[src/rtl/input_vc_buffer_pkg.sv]
// Shared flit-format constants and defaults for the input VC buffer.
// Flits are numbered with bit 0 as the LSB; the tail marker is bit FLIT_TAIL.
package input_vc_buffer_pkg;

  localparam int unsigned FLIT_SIZE     = 16;
  localparam int unsigned FLIT_TAIL     = 0;  // 1 = last flit of a packet
  localparam int unsigned FLIT_DST      = 8;  // LSB of the destination field
  localparam int unsigned FLIT_DST_W    = 4;
  localparam int unsigned BUF_DEPTH     = 4;
  localparam int unsigned LOG_BUF_DEPTH = 2;

  typedef enum logic {StIdle, StPkt} pkt_state_e;

  function automatic logic flit_is_tail(input logic [FLIT_SIZE-1:0] flit);
    return flit[FLIT_TAIL];
  endfunction

endpackage

[src/rtl/input_vc_buffer_flit_fifo.sv]
// flit_fifo: storage, read/write pointers and occupancy for one VC.
// Ports:
//   clk, reset_n      clock, async active-low reset (memory cleared too)
//   push_i, wdata_i   write request and flit; ignored when full
//   pop_i             read request; ignored when empty
//   rdata_o           head flit (mem[rd_ptr])
//   count_o           registered occupancy 0..DEPTH
//   full_o, empty_o   decoded from count only
module flit_fifo
  import input_vc_buffer_pkg::*;
#(
  parameter int unsigned DEPTH     = BUF_DEPTH,
  parameter int unsigned LOG_DEPTH = LOG_BUF_DEPTH,
  parameter int unsigned WIDTH     = FLIT_SIZE
) (
  input  logic                 clk,
  input  logic                 reset_n,
  input  logic                 push_i,
  input  logic [WIDTH-1:0]     wdata_i,
  input  logic                 pop_i,
  output logic [WIDTH-1:0]     rdata_o,
  output logic [LOG_DEPTH:0]   count_o,
  output logic                 full_o,
  output logic                 empty_o
);

  localparam logic [LOG_DEPTH:0] DepthCnt = (LOG_DEPTH + 1)'(DEPTH);

  logic [WIDTH-1:0]     mem_q [DEPTH];
  logic [LOG_DEPTH-1:0] wr_ptr_q, wr_ptr_d;
  logic [LOG_DEPTH-1:0] rd_ptr_q, rd_ptr_d;
  logic [LOG_DEPTH:0]   count_q, count_d;
  logic                 do_push, do_pop;

  assign full_o  = (count_q == DepthCnt);
  assign empty_o = (count_q == '0);
  // A full FIFO never accepts, even when the head is popped in the same cycle.
  assign do_push = push_i && !full_o;
  assign do_pop  = pop_i && !empty_o;

  always_comb begin
    wr_ptr_d = wr_ptr_q;
    rd_ptr_d = rd_ptr_q;
    count_d  = count_q;
    if (do_push) wr_ptr_d = wr_ptr_q + LOG_DEPTH'(1);
    if (do_pop)  rd_ptr_d = rd_ptr_q + LOG_DEPTH'(1);
    unique case ({do_push, do_pop})
      2'b10:   count_d = count_q + (LOG_DEPTH + 1)'(1);
      2'b01:   count_d = count_q - (LOG_DEPTH + 1)'(1);
      default: count_d = count_q;
    endcase
  end

  always_ff @(posedge clk or negedge reset_n) begin
    if (!reset_n) begin
      wr_ptr_q <= '0;
      rd_ptr_q <= '0;
      count_q  <= '0;
      // Cleared so the head output is never X after reset.
      for (int i = 0; i < int'(DEPTH); i++) mem_q[i] <= '0;
    end else begin
      wr_ptr_q <= wr_ptr_d;
      rd_ptr_q <= rd_ptr_d;
      count_q  <= count_d;
      if (do_push) mem_q[wr_ptr_q] <= wdata_i;
    end
  end

  assign rdata_o = mem_q[rd_ptr_q];
  assign count_o = count_q;

endmodule

[src/rtl/input_vc_buffer.sv]
// input_vc_buffer: receive-side flit buffer for one input port / one VC.
// Ports:
//   clk, reset_n        clock, async active-low reset
//   link_valid          upstream presents link_flit this cycle
//   link_flit           flit from upstream
//   credit_out          level, 1 = a slot is free (registered decode)
//   is_new_flit         head flit valid
//   flit_out            head flit to the VC allocator
//   credit_for_input    allocator grant, pops the head
//   in_packet           head forwarded, tail not yet forwarded
//   count               occupancy 0..DEPTH
//   overflow_err        sticky, set by a write while full
module input_vc_buffer
  import input_vc_buffer_pkg::*;
#(
  parameter int unsigned DEPTH     = BUF_DEPTH,
  parameter int unsigned LOG_DEPTH = LOG_BUF_DEPTH
) (
  input  logic                 clk,
  input  logic                 reset_n,
  input  logic                 link_valid,
  input  logic [FLIT_SIZE-1:0] link_flit,
  output logic                 credit_out,
  output logic                 is_new_flit,
  output logic [FLIT_SIZE-1:0] flit_out,
  input  logic                 credit_for_input,
  output logic                 in_packet,
  output logic [LOG_DEPTH:0]   count,
  output logic                 overflow_err
);

  logic       full, empty, pop;
  pkt_state_e state_q;
  logic       in_packet_q;
  logic       overflow_q;

  flit_fifo #(
    .DEPTH     (DEPTH),
    .LOG_DEPTH (LOG_DEPTH),
    .WIDTH     (FLIT_SIZE)
  ) u_fifo (
    .clk     (clk),
    .reset_n (reset_n),
    .push_i  (link_valid),
    .wdata_i (link_flit),
    .pop_i   (credit_for_input),
    .rdata_o (flit_out),
    .count_o (count),
    .full_o  (full),
    .empty_o (empty)
  );

  // Both derive from the registered count: no path from link_valid/grant.
  assign credit_out  = !full;
  assign is_new_flit = !empty;
  assign pop         = credit_for_input && !empty;

  always_ff @(posedge clk or negedge reset_n) begin
    if (!reset_n) begin
      state_q     <= StIdle;
      in_packet_q <= 1'b0;
      overflow_q  <= 1'b0;
    end else begin
      if (link_valid && full) overflow_q <= 1'b1;
      if (pop) begin
        unique case (state_q)
          StIdle: begin
            // A tail popped in idle is a single-flit packet.
            if (!flit_is_tail(flit_out)) begin
              state_q     <= StPkt;
              in_packet_q <= 1'b1;
            end
          end
          StPkt: begin
            if (flit_is_tail(flit_out)) begin
              state_q     <= StIdle;
              in_packet_q <= 1'b0;
            end
          end
          default: begin
            state_q     <= StIdle;
            in_packet_q <= 1'b0;
          end
        endcase
      end
    end
  end

  assign in_packet    = in_packet_q;
  assign overflow_err = overflow_q;

endmodule

[config.mk]
export PLATFORM = asap7
export DESIGN_NAME = input_vc_buffer
export DESIGN_NICKNAME = d
export VERILOG_FILES = /design/src/rtl/input_vc_buffer_pkg.sv /design/src/rtl/input_vc_buffer_flit_fifo.sv /design/src/rtl/input_vc_buffer.sv
export SDC_FILE = /design/constraint.sdc
export NUM_CORES = 1
export LEC_CHECK = 0
export BUFFER_PORTS_ARGS = -buffer_cell BUFx4_ASAP7_75t_R
export CAP_MARGIN = 20
export CORE_ASPECT_RATIO = 1.4
export CORE_MARGIN = 1.2
export CORE_UTILIZATION = 30
export CORNER = TC
export CTS_CLUSTER_DIAMETER = 5
export DETAILED_ROUTE_END_ITERATION = 8
export PLACE_DENSITY = 0.5
export SKIP_CTS_REPAIR_TIMING = 1
export SLEW_MARGIN = 30
export SYNTH_ARGS = -nofsm -noshare
export SYNTH_HDL_FRONTEND = slang
export SYNTH_SLANG_ARGS = --single-unit
[constraint.sdc]
# times in ps, capacitances in fF
create_clock -name clk -period 230 [get_ports clk]
set_input_delay 0 -clock clk [delete_from_list [all_inputs] [get_ports clk]]
set_output_delay 0 -clock clk [all_outputs]
set_load 5 [all_outputs]
; ---- Word level (Yosys, flattened, before mapping)
; Cells that the tools add are included.
[op_classes]
addsub = 4
n_reduce_logical = 9
n_bitwise = 3
eq_ne = 5
magnitude_cmp = 3
mux = 11
[op_table]
columns = cell, count
row1 = 64-bit bitwise mux, 1
row2 = 16-bit 2-to-1 mux, 3
row3 = 16-bit binary-select mux with 2-bit select, 1
row4 = 16-bit demux with 2-bit select, 1
row5 = "3-bit greater-or-equal comparator, second input constant", 2
row6 = 2-bit inverter with 3-bit output, 2
row7 = 3-bit one-hot mux with 2 select lines, 1
row8 = "2-bit by 1-bit adder with 2-bit output, second input constant", 2
row9 = 1-bit logical AND, 4
row10 = "2-bit != test, second input constant", 2
row11 = "3-bit by 1-bit adder with 3-bit output, second input constant", 1
row12 = "3-bit == test, second input constant", 1
row13 = 3-bit logical NOT, 1
row14 = "3-bit by 1-bit less-than comparator with 1-bit output, second input constant", 1
row15 = 1-bit 2-to-1 mux, 3
row16 = 3-bit AND reduction, 1
row17 = "3-bit by 1-bit subtractor with 3-bit output, second input constant", 1
row18 = "2-bit by 1-bit == test with 1-bit output, second input constant", 1
row19 = "2-bit == test, second input constant", 1
row20 = 1-bit logical NOT, 2
row21 = 1-bit one-hot mux with 2 select lines, 1
row22 = 2-bit nonzero test, 1
row23 = 1-bit inverter, 1
[totals]
in_bits = 20
out_inout_bits = 23
wordCells = 45
regBits = 74

; ---- Logic depth before layout (Yosys ltp)
; Gate-level depths: netlist of the first run.
[logic_depth]
depth_word = 6
mapped_depth = 7
ltp_nobuf = 4

; ---- Cells and area by module
; Synthesis of the first run repeated with hierarchy kept, for this count alone.
[hier_totals]
hier_cells = 396
hier_area_um2 = 56.745
[modules_own_cells]
columns = mod, instances, seq_area_each_um2, area_per_inst_um2, cells_per_inst
row1 = flit_fifo, 1, 26.915, 54.515, 380
row2 = input_vc_buffer, 1, 1.137, 2.231, 16

; ---- Least setup slack after synthesis of the first run
; Ideal clock, no wire load.
[synth_path]
path_kind = register to register
from = reg u_fifo.count_q[1] (netlist: u_fifo.count_o[1])
to = reg u_fifo.mem_q[53] in the netlist's numbering
setup_slack_ps = -10.5
required_time_ps = 211.3
arrival_time_ps = 221.8
setup_ps = 18.7
path_buffers = 2
synth_period_minus_slack_ps = 240.5
path_stages_with_launch = 7
path_cell_list = DFFASRHQNx1 -> NAND2x2 -> OA211x2 -> BUFx6f -> AND2x4 -> BUFx6f -> AO21x2
[synth_between]
elab_chain_cells = 3
[synth_lines]
columns = element, line_no
row1 = "start, declared", input_vc_buffer_flit_fifo.sv:32  ; logic [LOG_DEPTH:0] count_q, count_d;
row2 = "start signal, assigned", input_vc_buffer_flit_fifo.sv:64  ; count_q <= count_d;
row3 = 3-bit == test, input_vc_buffer_flit_fifo.sv:35  ; assign full_o = (count_q == DepthCnt);
row4 = 1-bit logical NOT, input_vc_buffer_flit_fifo.sv:38  ; assign do_push = push_i && !full_o;
row5 = 1-bit logical AND, input_vc_buffer_flit_fifo.sv:38
row6 = "end signal, assigned by index", input_vc_buffer_flit_fifo.sv:65  ; if (do_push) mem_q[wr_ptr_q] <= wdata_i;
row7 = "end, declared", input_vc_buffer_flit_fifo.sv:29  ; logic [WIDTH-1:0] mem_q [DEPTH];
; No other way between the ends.
; A chain may end at the register's enable or synchronous reset.

; ---- Worst setup path in the final report of the first run
[layout_path]
from = reg u_fifo.rd_ptr_q[0]
to = out flit_out[2]
[layout_between]
elab_chain_cells = 4
[layout_lines]
columns = element, line_no
row1 = "start, declared", input_vc_buffer_flit_fifo.sv:31  ; logic [LOG_DEPTH-1:0] rd_ptr_q, rd_ptr_d;
row2 = "start signal, assigned", input_vc_buffer_flit_fifo.sv:63  ; rd_ptr_q <= rd_ptr_d;
row3 = 2-bit inverter with 3-bit output (not written as such), input_vc_buffer_flit_fifo.sv:69  ; assign rdata_o = mem_q[rd_ptr_q];
row4 = 16-bit binary-select mux with 2-bit select, input_vc_buffer_flit_fifo.sv:69
row5 = 16-bit 2-to-1 mux (not written as such) (2 in series), input_vc_buffer_flit_fifo.sv:69
row6 = "end, declared", input_vc_buffer.sv:25  ; output logic [FLIT_SIZE-1:0] flit_out,
; No other way between the ends. The select of a mux whose other input is x is not followed.

==> results.md, run 1 <==
* Remaining antenna violation count after routing at 0
* Reg2reg setup slack at -9 ps
* Setup violators final at 54
* Starting Density at 0.3068
* Min-Delay Path Depth at 4
* Clock transition at path regs at 22 ps
* Clk root buf: BUFx4
* Worst r2r path cells at 6
* Crit path time final at 289.8 ps
* Dpl ws at -4.177 ps
* Synthesized area at 58.23 sq um
* Area of the multi-input gates at 24.51 sq um
* Std cell rows at 60
* Vias per cell at 6.095
* Port bufs at 42
* Worst slew margin at 0.6694
* Hold Path Origin: link_flit[1]
* Commonest cells after routing, fill and taps aside: 74 x DFFASRHQNx1, 74 x TIEHIx1, 58 x INVx1
* Detailed Routing Iterations Pass 1 at 4
* Area delta synth->final at 32.22%
* Kind of start point of the critical path: flop
* Synthesis Warnings at 1
* GPL Wtd Cong at 0.5266
* CTS tree: done
* Maximum vdd drop at 6.895 mV
* RSZ-0062 raised after global routing: true
* WS Path Type: reg2out
* Finished Core Util at 0.4056
* Worst EP arrival at 290 ps
* Clock skew at 3.195 ps
* Fraction of layout cells with a size suffix above 1 at 0.4023
* Pwr/cell area at 32,840 mW/mm^2
* First-pass GRT wire length at 2000 microns
* Final nets at 619
* Die area at 267.7 sq um
* GRT Total Usage at 0.05970
* Via count at 4,413
* FF+latch count, synth at 74
* HPWL Detailed at 848.3 microns
* Ant diodes at 0
* CP max FO at 13
* Final WL at 1364 microns
* # IOs at 43
* DRC at 0
* CP required at 230 ps
* Status: finished with violations
* Vias in the first global route at 3,855
* DR WL/cell at 1.884 microns
* # H-tree levels at 3
* Worst-Margin Slew at 105.8 ps
* Remaining global-route overflow at 0
* Chip Height at 18.88 microns
* Cells after synthesis at 410
* Core Region at 189.8 sq um
* P_leak at 55.11 nW
* Reg2reg end: u_fifo.mem_q[1]
* Register area at 28.05 sq um
* Max-slew violations at 0
* Num CTS Buffers at 9
* Initial DRC Count at 46
* Max Cap Viol at 0
* FMAX at 3450 MHz
* Clock Tree Buf Depth at 2
* Final hold viol count at 0
* Failing checks: negative setup slack
* Final worst setup slack at -59.84 ps
* Critical Path Sink Type: output port
* Post-synthesis sequential area ratio at 0.4817
* Final setup TNS at -1010 ps
* Die X at 14.17 microns
* Reg-to-reg startpoint: u_fifo.count_o[0]
* Post-route clock period utilization at 1.260
* Largest net degree at the start of global routing at 75
* Insertion delay to the later sink of the worst-skew pair at 63 ps
* Min-Delay Path Class: in2reg
* Fillers at 1,004
* CTS Sinks at 74
* Syn Area/Cell at 0.1420 sq um
* Yosys cell types at 28
* Hold Crit Endpoint: u_fifo.mem_q[49]
Yosys cell counts, drive strengths merged:
cell type   n  area share
XNOR2       6       0.017
DFFASRHQN  74        0.48
OA211      21       0.042
AND2        3      0.0055
AOI211      1      0.0030
INV        61       0.047
AND3       50       0.075
AO21       81        0.13
NOR2        3      0.0045
OR2         1      0.0015
AO222       1      0.0030
BUF        31       0.057
OAI21       1      0.0020
NAND2      38       0.061
AO32        1      0.0020
TIEHI       1     0.00075
AOI21      18       0.036
OA21       17       0.030
OR3         1      0.0015
registers in the layout, indices dropped and copies added (netlist names):
register,flops
u_fifo.count_o,3
u_fifo.rd_ptr_q,2
u_fifo.wr_ptr_q,2
overflow_err,1
u_fifo.mem_q,64
state_q,1
in_packet,1
per-stage QoR:
stage	std cells	hold slack (ps)	instance area [sq um]	total power, W
3_3_place_gp	640	35.87	68.76	0.002159
4_1_cts	656	-36.14	70.35	0.002409
5_1_grt	724	0.4648	77.00	0.002628
2_1_floorplan	483	-21.16	61.56	0.001865
3_5_place_dp	640	35.93	68.76	0.002169
6_report	724	3.136	77.00	0.002528
critical path, stage by stage (launching register included):
cell	delay, ps
DFFASRHQNx1	65
BUFx6f	29
BUFx3	29
NAND2x1	10
OA211x2	36
AO21x1	23
BUFx4	31
per-layer routing:
metal  wire length (microns)  part of all wire  GRT usage
M2                       535              0.39     0.1378
M3                       711              0.52     0.1204
M5                        32             0.023    0.01673
M6                         0                 0          0
M4                        85             0.062    0.01658
M7                         0                 0          0
layout make-up:
| type | instances | area share |
|---|---|---|
| clock buffers | 15 | 0.01931 |
| clock inverters | 1 | 0.001326 |
| inverters | 61 | 0.03541 |
| multi-input cells | 244 | 0.3183 |
| flip-flops and latches | 74 | 0.3643 |
| well taps | 120 | 0.04545 |
| tie cells | 74 | 0.04204 |
| repair buffers | 135 | 0.1738 |
where the power goes:
| part | switching, W | leakage, nW | internal (W) |
|---|---|---|---|
| Sequential | 0.000107 | 12.5 | 0.000621 |
| Clock | 0.000132 | 1.85 | 0.000112 |
| Combinational | 0.000770 | 40.7 | 0.000787 |
| Total | 0.00101 | 55.1 | 0.00152 |
logic make-up after synthesis:
logic type,after synthesis,share of synthesized area
and+or+nand+nor,96,0.1492
DFF,74,0.4817
buffers and inverters,92,0.1037
AOI/OAI and AO/OA,141,0.2479
xor gates and xnor gates,6,0.01678
other,1,0.0007511
worst max-delay path by stage:
stage | from | end | slack (ps)
after global placement | u_fifo.count_o[1] | u_fifo.mem_q[3] | 1
final | u_fifo.rd_ptr_q[0] | flit_out[2] | -60
after detailed placement | u_fifo.count_o[2] | u_fifo.mem_q[2] | -4
after global routing | u_fifo.rd_ptr_q[0] | flit_out[2] | -71
after CTS | u_fifo.rd_ptr_q[0] | flit_out[2] | -68
after floorplan | u_fifo.count_o[1] | u_fifo.mem_q[53] | -10
Power figures use the tool's default switching activity.
==> run 2, diff against run 1 <==
Settings changed: GPL_TIMING_DRIVEN set to 0.
==> results.md, run 2 (same netlist as run 1, synthesis figures left out) <==
* Cell family with most CP delay: buffers and inverters (unchanged)
* GPL Wtd Cong at 0.5444 (was 0.5266)
* Status: finished with violations (unchanged)
* P_leak at 63.65 nW (was 55.11 nW)
* Core Region at 189.8 sq um (unchanged)
* Area delta synth->final at 40.91% (was 32.22%)
* Port bufs at 42 (unchanged)
* CTS tree: done (unchanged)
* Clock skew at 3.779 ps (was 3.195 ps)
* Max FFs per register at 64 (unchanged)
* WS Path Type: reg2out (unchanged)
* DR WL/cell at 2.148 microns (was 1.884 microns)
* GRT Total Usage at 0.06703 (was 0.05970)
* Final worst setup slack at -65.27 ps (was -59.84 ps)
* Worst r2r path cells at 6 (unchanged)
* Fillers at 992 (was 1,004)
* Remaining global-route overflow at 0 (unchanged)
* Min-Delay Path Depth at 4 (unchanged)
* Largest net degree at the start of global routing at 75 (unchanged)
* Detailed Routing Iterations Pass 1 at 5 (was 4)
* Remaining antenna violation count after routing at 0 (unchanged)
* # H-tree levels at 3 (unchanged)
* CP required at 230 ps (about the same)
* Worst slew margin at 0.6674 (was 0.6694)
* Final hold viol count at 0 (unchanged)
* CP max FO at 7 (was 13)
* Hold Slack at 3.453 ps (was 3.136 ps)
* FMAX at 3387 MHz (was 3450 MHz)
* Initial DRC Count at 88 (was 46)
* Chip Height at 18.88 microns (unchanged)
* Critical Path Sink Type: output port (unchanged)
* Reg2reg setup slack at -28 ps (was -9 ps)
* Failing checks: negative setup slack (unchanged)
* CP max-delay cell: DFFASRHQNx1 (unchanged)
* Crit-path cells: BUFx6f > BUFx12f > NAND2x2 > OA211x2 > AO21x1 > BUFx6f (was BUFx6f > BUFx3 > NAND2x1 > OA211x2 > AO21x1 > BUFx4)
* Hold Crit Endpoint: u_fifo.mem_q[59] (was u_fifo.mem_q[49])
* Clk root buf: BUFx4 (unchanged)
* Max stage delay on crit path at 78 ps (was 65 ps)
* Register area at 28.05 sq um (unchanged)
* Final nets at 647 (was 619)
* Top reg by flops: u_fifo.mem_q (unchanged)
* PnR Total Power at 0.002809 W (was 0.002528 W)
* Min-Delay Path Class: in2reg (unchanged)
* Kind of start point of the critical path: flop (unchanged)
* Vias per cell at 6.069 (was 6.095)
* Std cell rows at 60 (unchanged)
* DRC at 0 (unchanged)
* Hold Path Origin: link_flit[11] (was link_flit[1])
* Pwr/cell area at 34,240 mW/mm^2 (was 32,840 mW/mm^2)
* Max-slew violations at 0 (unchanged)
* Fraction of layout cells with a size suffix above 1 at 0.4304 (was 0.4023)
* Crit path time final at 295.3 ps (was 289.8 ps)
* Reg2reg end: u_fifo.mem_q[40] (was u_fifo.mem_q[1])
* First-pass GRT wire length at 2175 microns (was 2000 microns)
* Num CTS Buffers at 9 (unchanged)
* Vias in the first global route at 3,837 (was 3,855)
* Ant diodes at 0 (unchanged)
* RSZ-0062 raised after global routing: true (unchanged)
* HPWL Detailed at 1003 microns (was 848.3 microns)
* Critical path buffer and inverter count at 3 (unchanged)
* Insertion delay to the later sink of the worst-skew pair at 64 ps (was 63 ps)
* Final WL at 1615 microns (was 1364 microns)
* CTS Sinks at 74 (unchanged)
* Die X at 14.17 microns (unchanged)
* Most frequent CP cell: BUFx6f
* Die area at 267.7 sq um (unchanged)
* Placed cells at 645 (was 640)
* Area of the multi-input gates at 24.39 sq um (was 24.51 sq um)
* # IOs at 43 (unchanged)
* Worst-Margin Slew at 106.4 ps (was 105.8 ps)
* Maximum vdd drop at 7.309 mV (was 6.895 mV)
* Max Cap Viol at 0 (unchanged)
* Post-route clock period utilization at 1.284 (was 1.260)
* Reg-to-reg startpoint: u_fifo.count_o[1] (was u_fifo.count_o[0])
* Final Non-Filler Cells at 752 (was 724)
* Setup violators final at 83 (was 54)
* Clock Tree Buf Depth at 2 (unchanged)
* Via count at 4,564 (was 4,413)
* Starting Density at 0.3068 (unchanged)
* Commonest cells after routing, fill and taps aside: 74 x DFFASRHQNx1, 74 x TIEHIx1, 58 x INVx1 (unchanged)
* Worst EP arrival at 295 ps (was 290 ps)
* Clock transition at path regs at 24 ps (was 22 ps)
run 2: changes by cell type in the layout (fill, tap and decap cells not counted), sizes merged:
cell and change:
AND2 -1, BUF +29
run 2: tightest hold or removal path: stages:
cell and delay (ps):
BUFx2 15, BUFx4 24, BUFx2 22, AO21x2 24
run 2: layout make-up:
cell class / instances / area share
Sequential cell: 74 / 0.3419
Multi-Input combinational cell: 243 / 0.2973
Timing Repair Buffer: 135 / 0.1695
Buffer: 29 / 0.05455
Tap cell: 120 / 0.04264
Tie cell: 74 / 0.03945
Inverter: 61 / 0.03340
Clock buffer: 15 / 0.02026
Clock inverter: 1 / 0.001066
run 2: power breakdown:
part | total, W | internal, W | switching, W
logic | 0.00182 | 0.000965 | 0.000851
registers | 0.000733 | 0.000621 | 0.000112
clock network | 0.000260 | 0.000128 | 0.000131
run 2: worst max-delay path by stage:
stage / from / to / slack [ps] / cells after the start
final: u_fifo.rd_ptr_q[0] / flit_out[4] / -65 / 6
after global routing: u_fifo.rd_ptr_q[0] / flit_out[4] / -74 / 6
after CTS: u_fifo.rd_ptr_q[0] / flit_out[15] / -98 / 5
after detailed placement: u_fifo.count_o[1] / u_fifo.mem_q[15] / -32 / 6
after global placement: u_fifo.count_o[1] / u_fifo.mem_q[6] / -31 / 6
after floorplan: u_fifo.count_o[1] / u_fifo.mem_q[53] / -10 / 6
run 2: per-stage QoR:
stage	TNS [ps]	util	cell area [sq um]	setup WS, ps
2_1_floorplan	-412.0	-	61.56	-10.19
3_3_place_gp	-1687	0.3653	69.34	-30.60
3_5_place_dp	-1787	0.3653	69.34	-32.27
4_1_cts	-3264	0.3745	71.09	-98.31
5_1_grt	-2768	0.4323	82.06	-73.62
6_report	-2163	0.4323	82.06	-65.27
run 2: metal layers:
layer	GRT usage	routed length, microns	up-vias	part of all wire
M1	-	-	1718	-
M2	0.1456	589	2579	0.36
M3	0.1414	873	225	0.54
M4	0.01733	108	42	0.067
M5	0.02156	44	0	0.027
M6	0	0	0	0
M7	0	0	-	0
==> run 3, diff against run 2 <==
Settings changed: PLACE_DENSITY 0.5 to 0.48, SYNTH_HIERARCHICAL set to 1, SYNTH_MINIMUM_KEEP_SIZE set to 0.
Clock period 230 ps to 367 ps, I/O delays scaled along.
==> results.md, run 3 <==
* Crit-path cells: BUFx3 > BUFx2 > NAND2x1 > OA21x2 > AO21x1 > BUFx4 (was BUFx6f > BUFx12f > NAND2x2 > OA211x2 > AO21x1 > BUFx6f)
* Insertion delay to the later sink of the worst-skew pair at 64 ps (about the same)
* Yosys top cell area share at 0.4943 (was 0.4817)
* Clk root buf: BUFx4 (unchanged)
* Fraction of layout cells with a size suffix above 1 at 0.4126 (was 0.4304)
* Detailed Routing Iterations Pass 1 at 3 (was 5)
* M3 wire length at 740 microns (was 873 microns)
* Hold Path Origin: link_flit[9] (was link_flit[11])
* Final setup TNS at 0 ps (was -2163 ps)
* Reg-to-reg startpoint: u_fifo/rd_ptr_q[0] (was u_fifo.count_o[1])
* GRT Total Usage at 0.06576 (was 0.06703)
* Remaining antenna violation count after routing at 0 (unchanged)
* Syn Area/Cell at 0.1433 sq um (was 0.1420 sq um)
* Main synth FF type: DFFASRHQNx1 (unchanged)
* Reg2reg setup slack at 82 ps (was -28 ps)
* Max FFs per register at 64 (unchanged)
* Starting Density at 0.3083 (was 0.3068)
* First-pass GRT wire length at 2088 microns (was 2175 microns)
* Max Cap Viol at 0 (unchanged)
* CTS tree: done (unchanged)
* Min-Delay Path Class: in2reg (unchanged)
* DR WL/cell at 2.000 microns (was 2.148 microns)
* Post-route clock period utilization at 0.8996
* Port bufs at 42 (unchanged)
* WS Path Type: reg2out (unchanged)
* CP max FO at 10 (was 7)
* CP max-delay cell: DFFASRHQNx1 (unchanged)
* Final hold viol count at 0 (unchanged)
* FF+latch count, synth at 74 (unchanged)
* Crit path time final at 330.2 ps
* Critical Path Sink Type: output port (unchanged)
* Synthesized area at 56.75 sq um (was 58.23 sq um)
* # IOs at 43 (unchanged)
* Synthesis Warnings at 33 (was 1)
* Dominant cell type by area after synthesis: DFFASRHQNx1 (unchanged)
* Initial DRC Count at 113 (was 88)
* Fillers at 972 (was 992)
* Die area at 261.8 sq um (was 267.7 sq um)
* RSZ-0062 raised after global routing: false (was true)
* Clock skew at 4.087 ps (was 3.779 ps)
* Chip Height at 18.67 microns (was 18.88 microns)
* Vias per cell at 5.929 (was 6.069)
* Num CTS Buffers at 9 (unchanged)
* Remaining global-route overflow at 0 (unchanged)
* Critical path buffer and inverter count at 3 (unchanged)
* Reg2reg end: in_packet (was u_fifo.mem_q[40])
* Status: complete, no violations (was finished with violations)
* Hold Crit Endpoint: u_fifo/mem_q[9] (was u_fifo.mem_q[59])
* M4 wire length at 78 microns (was 108 microns)
* Yosys cell types at 29 (was 28)
* # H-tree levels at 3 (unchanged)
* Ant diodes at 0 (unchanged)
* Finished Core Util at 0.4031 (was 0.4323)
* Most common cell after layout, fill and taps aside: BUFx2
* Std cell rows at 59 (was 60)
* CP required at 367 ps (was 230 ps)
* Worst EP arrival at 330 ps (was 295 ps)
* Cell family with most CP delay: buffers and inverters (unchanged)
* Kind of start point of the critical path: flop (unchanged)
* Die X at 14.02 microns (was 14.17 microns)
* Top reg by flops: u_fifo/mem_q (was u_fifo.mem_q)
* Max stage delay on crit path at 67 ps (was 78 ps)
* Max-slew violations at 0 (unchanged)
* Final nets at 604 (was 647)
* Clock Tree Buf Depth at 2 (unchanged)
* Final WL at 1414 microns (was 1615 microns)
* HPWL Detailed at 911.6 microns (was 1003 microns)
* Maximum vdd drop at 3.445 mV (was 7.309 mV)
* Setup violators final at 0 (was 83)
* PnR Total Power at 0.001566 W (was 0.002809 W)
* CTS Sinks at 74 (unchanged)
* DRC at 0 (unchanged)
* Clock transition at path regs at 25 ps (was 24 ps)
* GPL Wtd Cong at 0.5396 (was 0.5444)
* Cells taking the most area after synthesis: DFFASRHQNx1 49%, NAND2x1 10%, OA21x2 9.0% (was DFFASRHQNx1 48%, AND3x1 7.5%, AO21x1 7.2%)
* Top cells by count, synth: 74 x DFFASRHQNx1, 65 x NAND2x1, 50 x OA21x2 (was 74 x DFFASRHQNx1, 59 x INVx1, 50 x AND3x1)
* FMAX at 3029 MHz
* Vias in the first global route at 3,754 (was 3,837)
* Area delta synth->final at 30.76% (was 40.91%)
* Core Region at 184.1 sq um (was 189.8 sq um)
* WL M2 at 556 microns (was 589 microns)
* Worst slew margin at 0.6843 (was 0.6674)
* Post-synthesis sequential area ratio at 0.4943 (was 0.4817)
* Largest net degree at the start of global routing at 75 (unchanged)
* Commonest cells after routing, fill and taps aside: 77 x BUFx2, 74 x DFFASRHQNx1, 74 x TIEHIx1 (was 74 x DFFASRHQNx1, 74 x TIEHIx1, 58 x INVx1)
* Post-route cell area at 74.20 sq um (was 82.06 sq um)
* Worst r2r path cells at 7 (was 6)
* Most frequent cell after synthesis: DFFASRHQNx1 (unchanged)
* Cells after synthesis at 396 (was 410)
* Async SR Flop Fraction at 1.000 (unchanged)
* P_leak at 50.73 nW (was 63.65 nW)
* Pwr/cell area at 21,110 mW/mm^2 (was 34,240 mW/mm^2)
* Via count at 4,192 (was 4,564)
* Placed cell area at 67.62 sq um (was 69.34 sq um)
* Worst-Margin Slew at 101.0 ps (was 106.4 ps)
* Min-Delay Path Depth at 4 (unchanged)
-- run 3: logic make-up (layout without fill, tap and decap cells) --
logic type	after synthesis	count (layout)	share of synthesized area
other	2	74	0.001542
AND/OR/NAND/NOR	116	116	0.1811
buffers and inverters	74	195	0.08273
AO/OA/AOI/OAI	125	125	0.2258
flip-flops	74	74	0.4943
XOR/XNOR	5	5	0.01439
-- run 3: final cells by class --
type / instances / area [sq um] / area share
clock inverters: 4 / 0.3791 / 0.005109
multi-input cells: 246 / 23.91 / 0.3223
repair buffers: 105 / 8.981 / 0.1210
tie cells: 74 / 3.237 / 0.04362
well taps: 118 / 3.441 / 0.04637
plain buffers: 28 / 2.610 / 0.03517
flip-flops and latches: 74 / 28.05 / 0.3781
clock buffers: 12 / 1.502 / 0.02024
inverters: 46 / 2.085 / 0.02810
-- run 3: worst register-to-register path, delay by kind of cell, from the launching register on --
kind                   cells  stage delay, ps
AOI/OAI and AO/OA          3              67
buffers and inverters      2              83
DFF                        1              67
and+or+nand+nor            2              64
-- run 3: stage by stage --
step           std cells  hold slack, ps  setup WS, ps
2_1_floorplan        468          -21.16         89.42
3_3_place_gp         628           35.74         87.82
3_5_place_dp         628           35.64         85.45
4_1_cts              644          -38.11         33.98
5_1_grt              707         0.01839         22.19
6_report             707           1.878         36.83
-- run 3: worst max-delay path by stage --
stage | slack [ps] | start | to | cells after the start
5_1_grt | 22 | u_fifo/rd_ptr_q[0] | flit_out[0] | 6
6_report | 37 | u_fifo/rd_ptr_q[0] | flit_out[0] | 6
4_1_cts | 34 | u_fifo/rd_ptr_q[0] | flit_out[0] | 6
3_5_place_dp | 85 | u_fifo/rd_ptr_q[0] | state_q | 7
2_1_floorplan | 89 | u_fifo/rd_ptr_q[0] | state_q | 7
3_3_place_gp | 88 | u_fifo/rd_ptr_q[0] | state_q | 7
-- run 3: layer usage --
metal  vias up  track usage  share of wire
M1        1588            -              -
M2        2397       0.1446           0.39
M3         172       0.1398           0.52
M4          35      0.01584          0.055
M5           0      0.01967          0.027
M6           0            0              0
M7           -            0              0
-- run 3: power by group --
group          internal (W)  leakage, nW  switching [W]
clock             0.0000819         2.39      0.0000908
combinational      0.000459         35.0       0.000449
sequential         0.000405         13.4      0.0000804
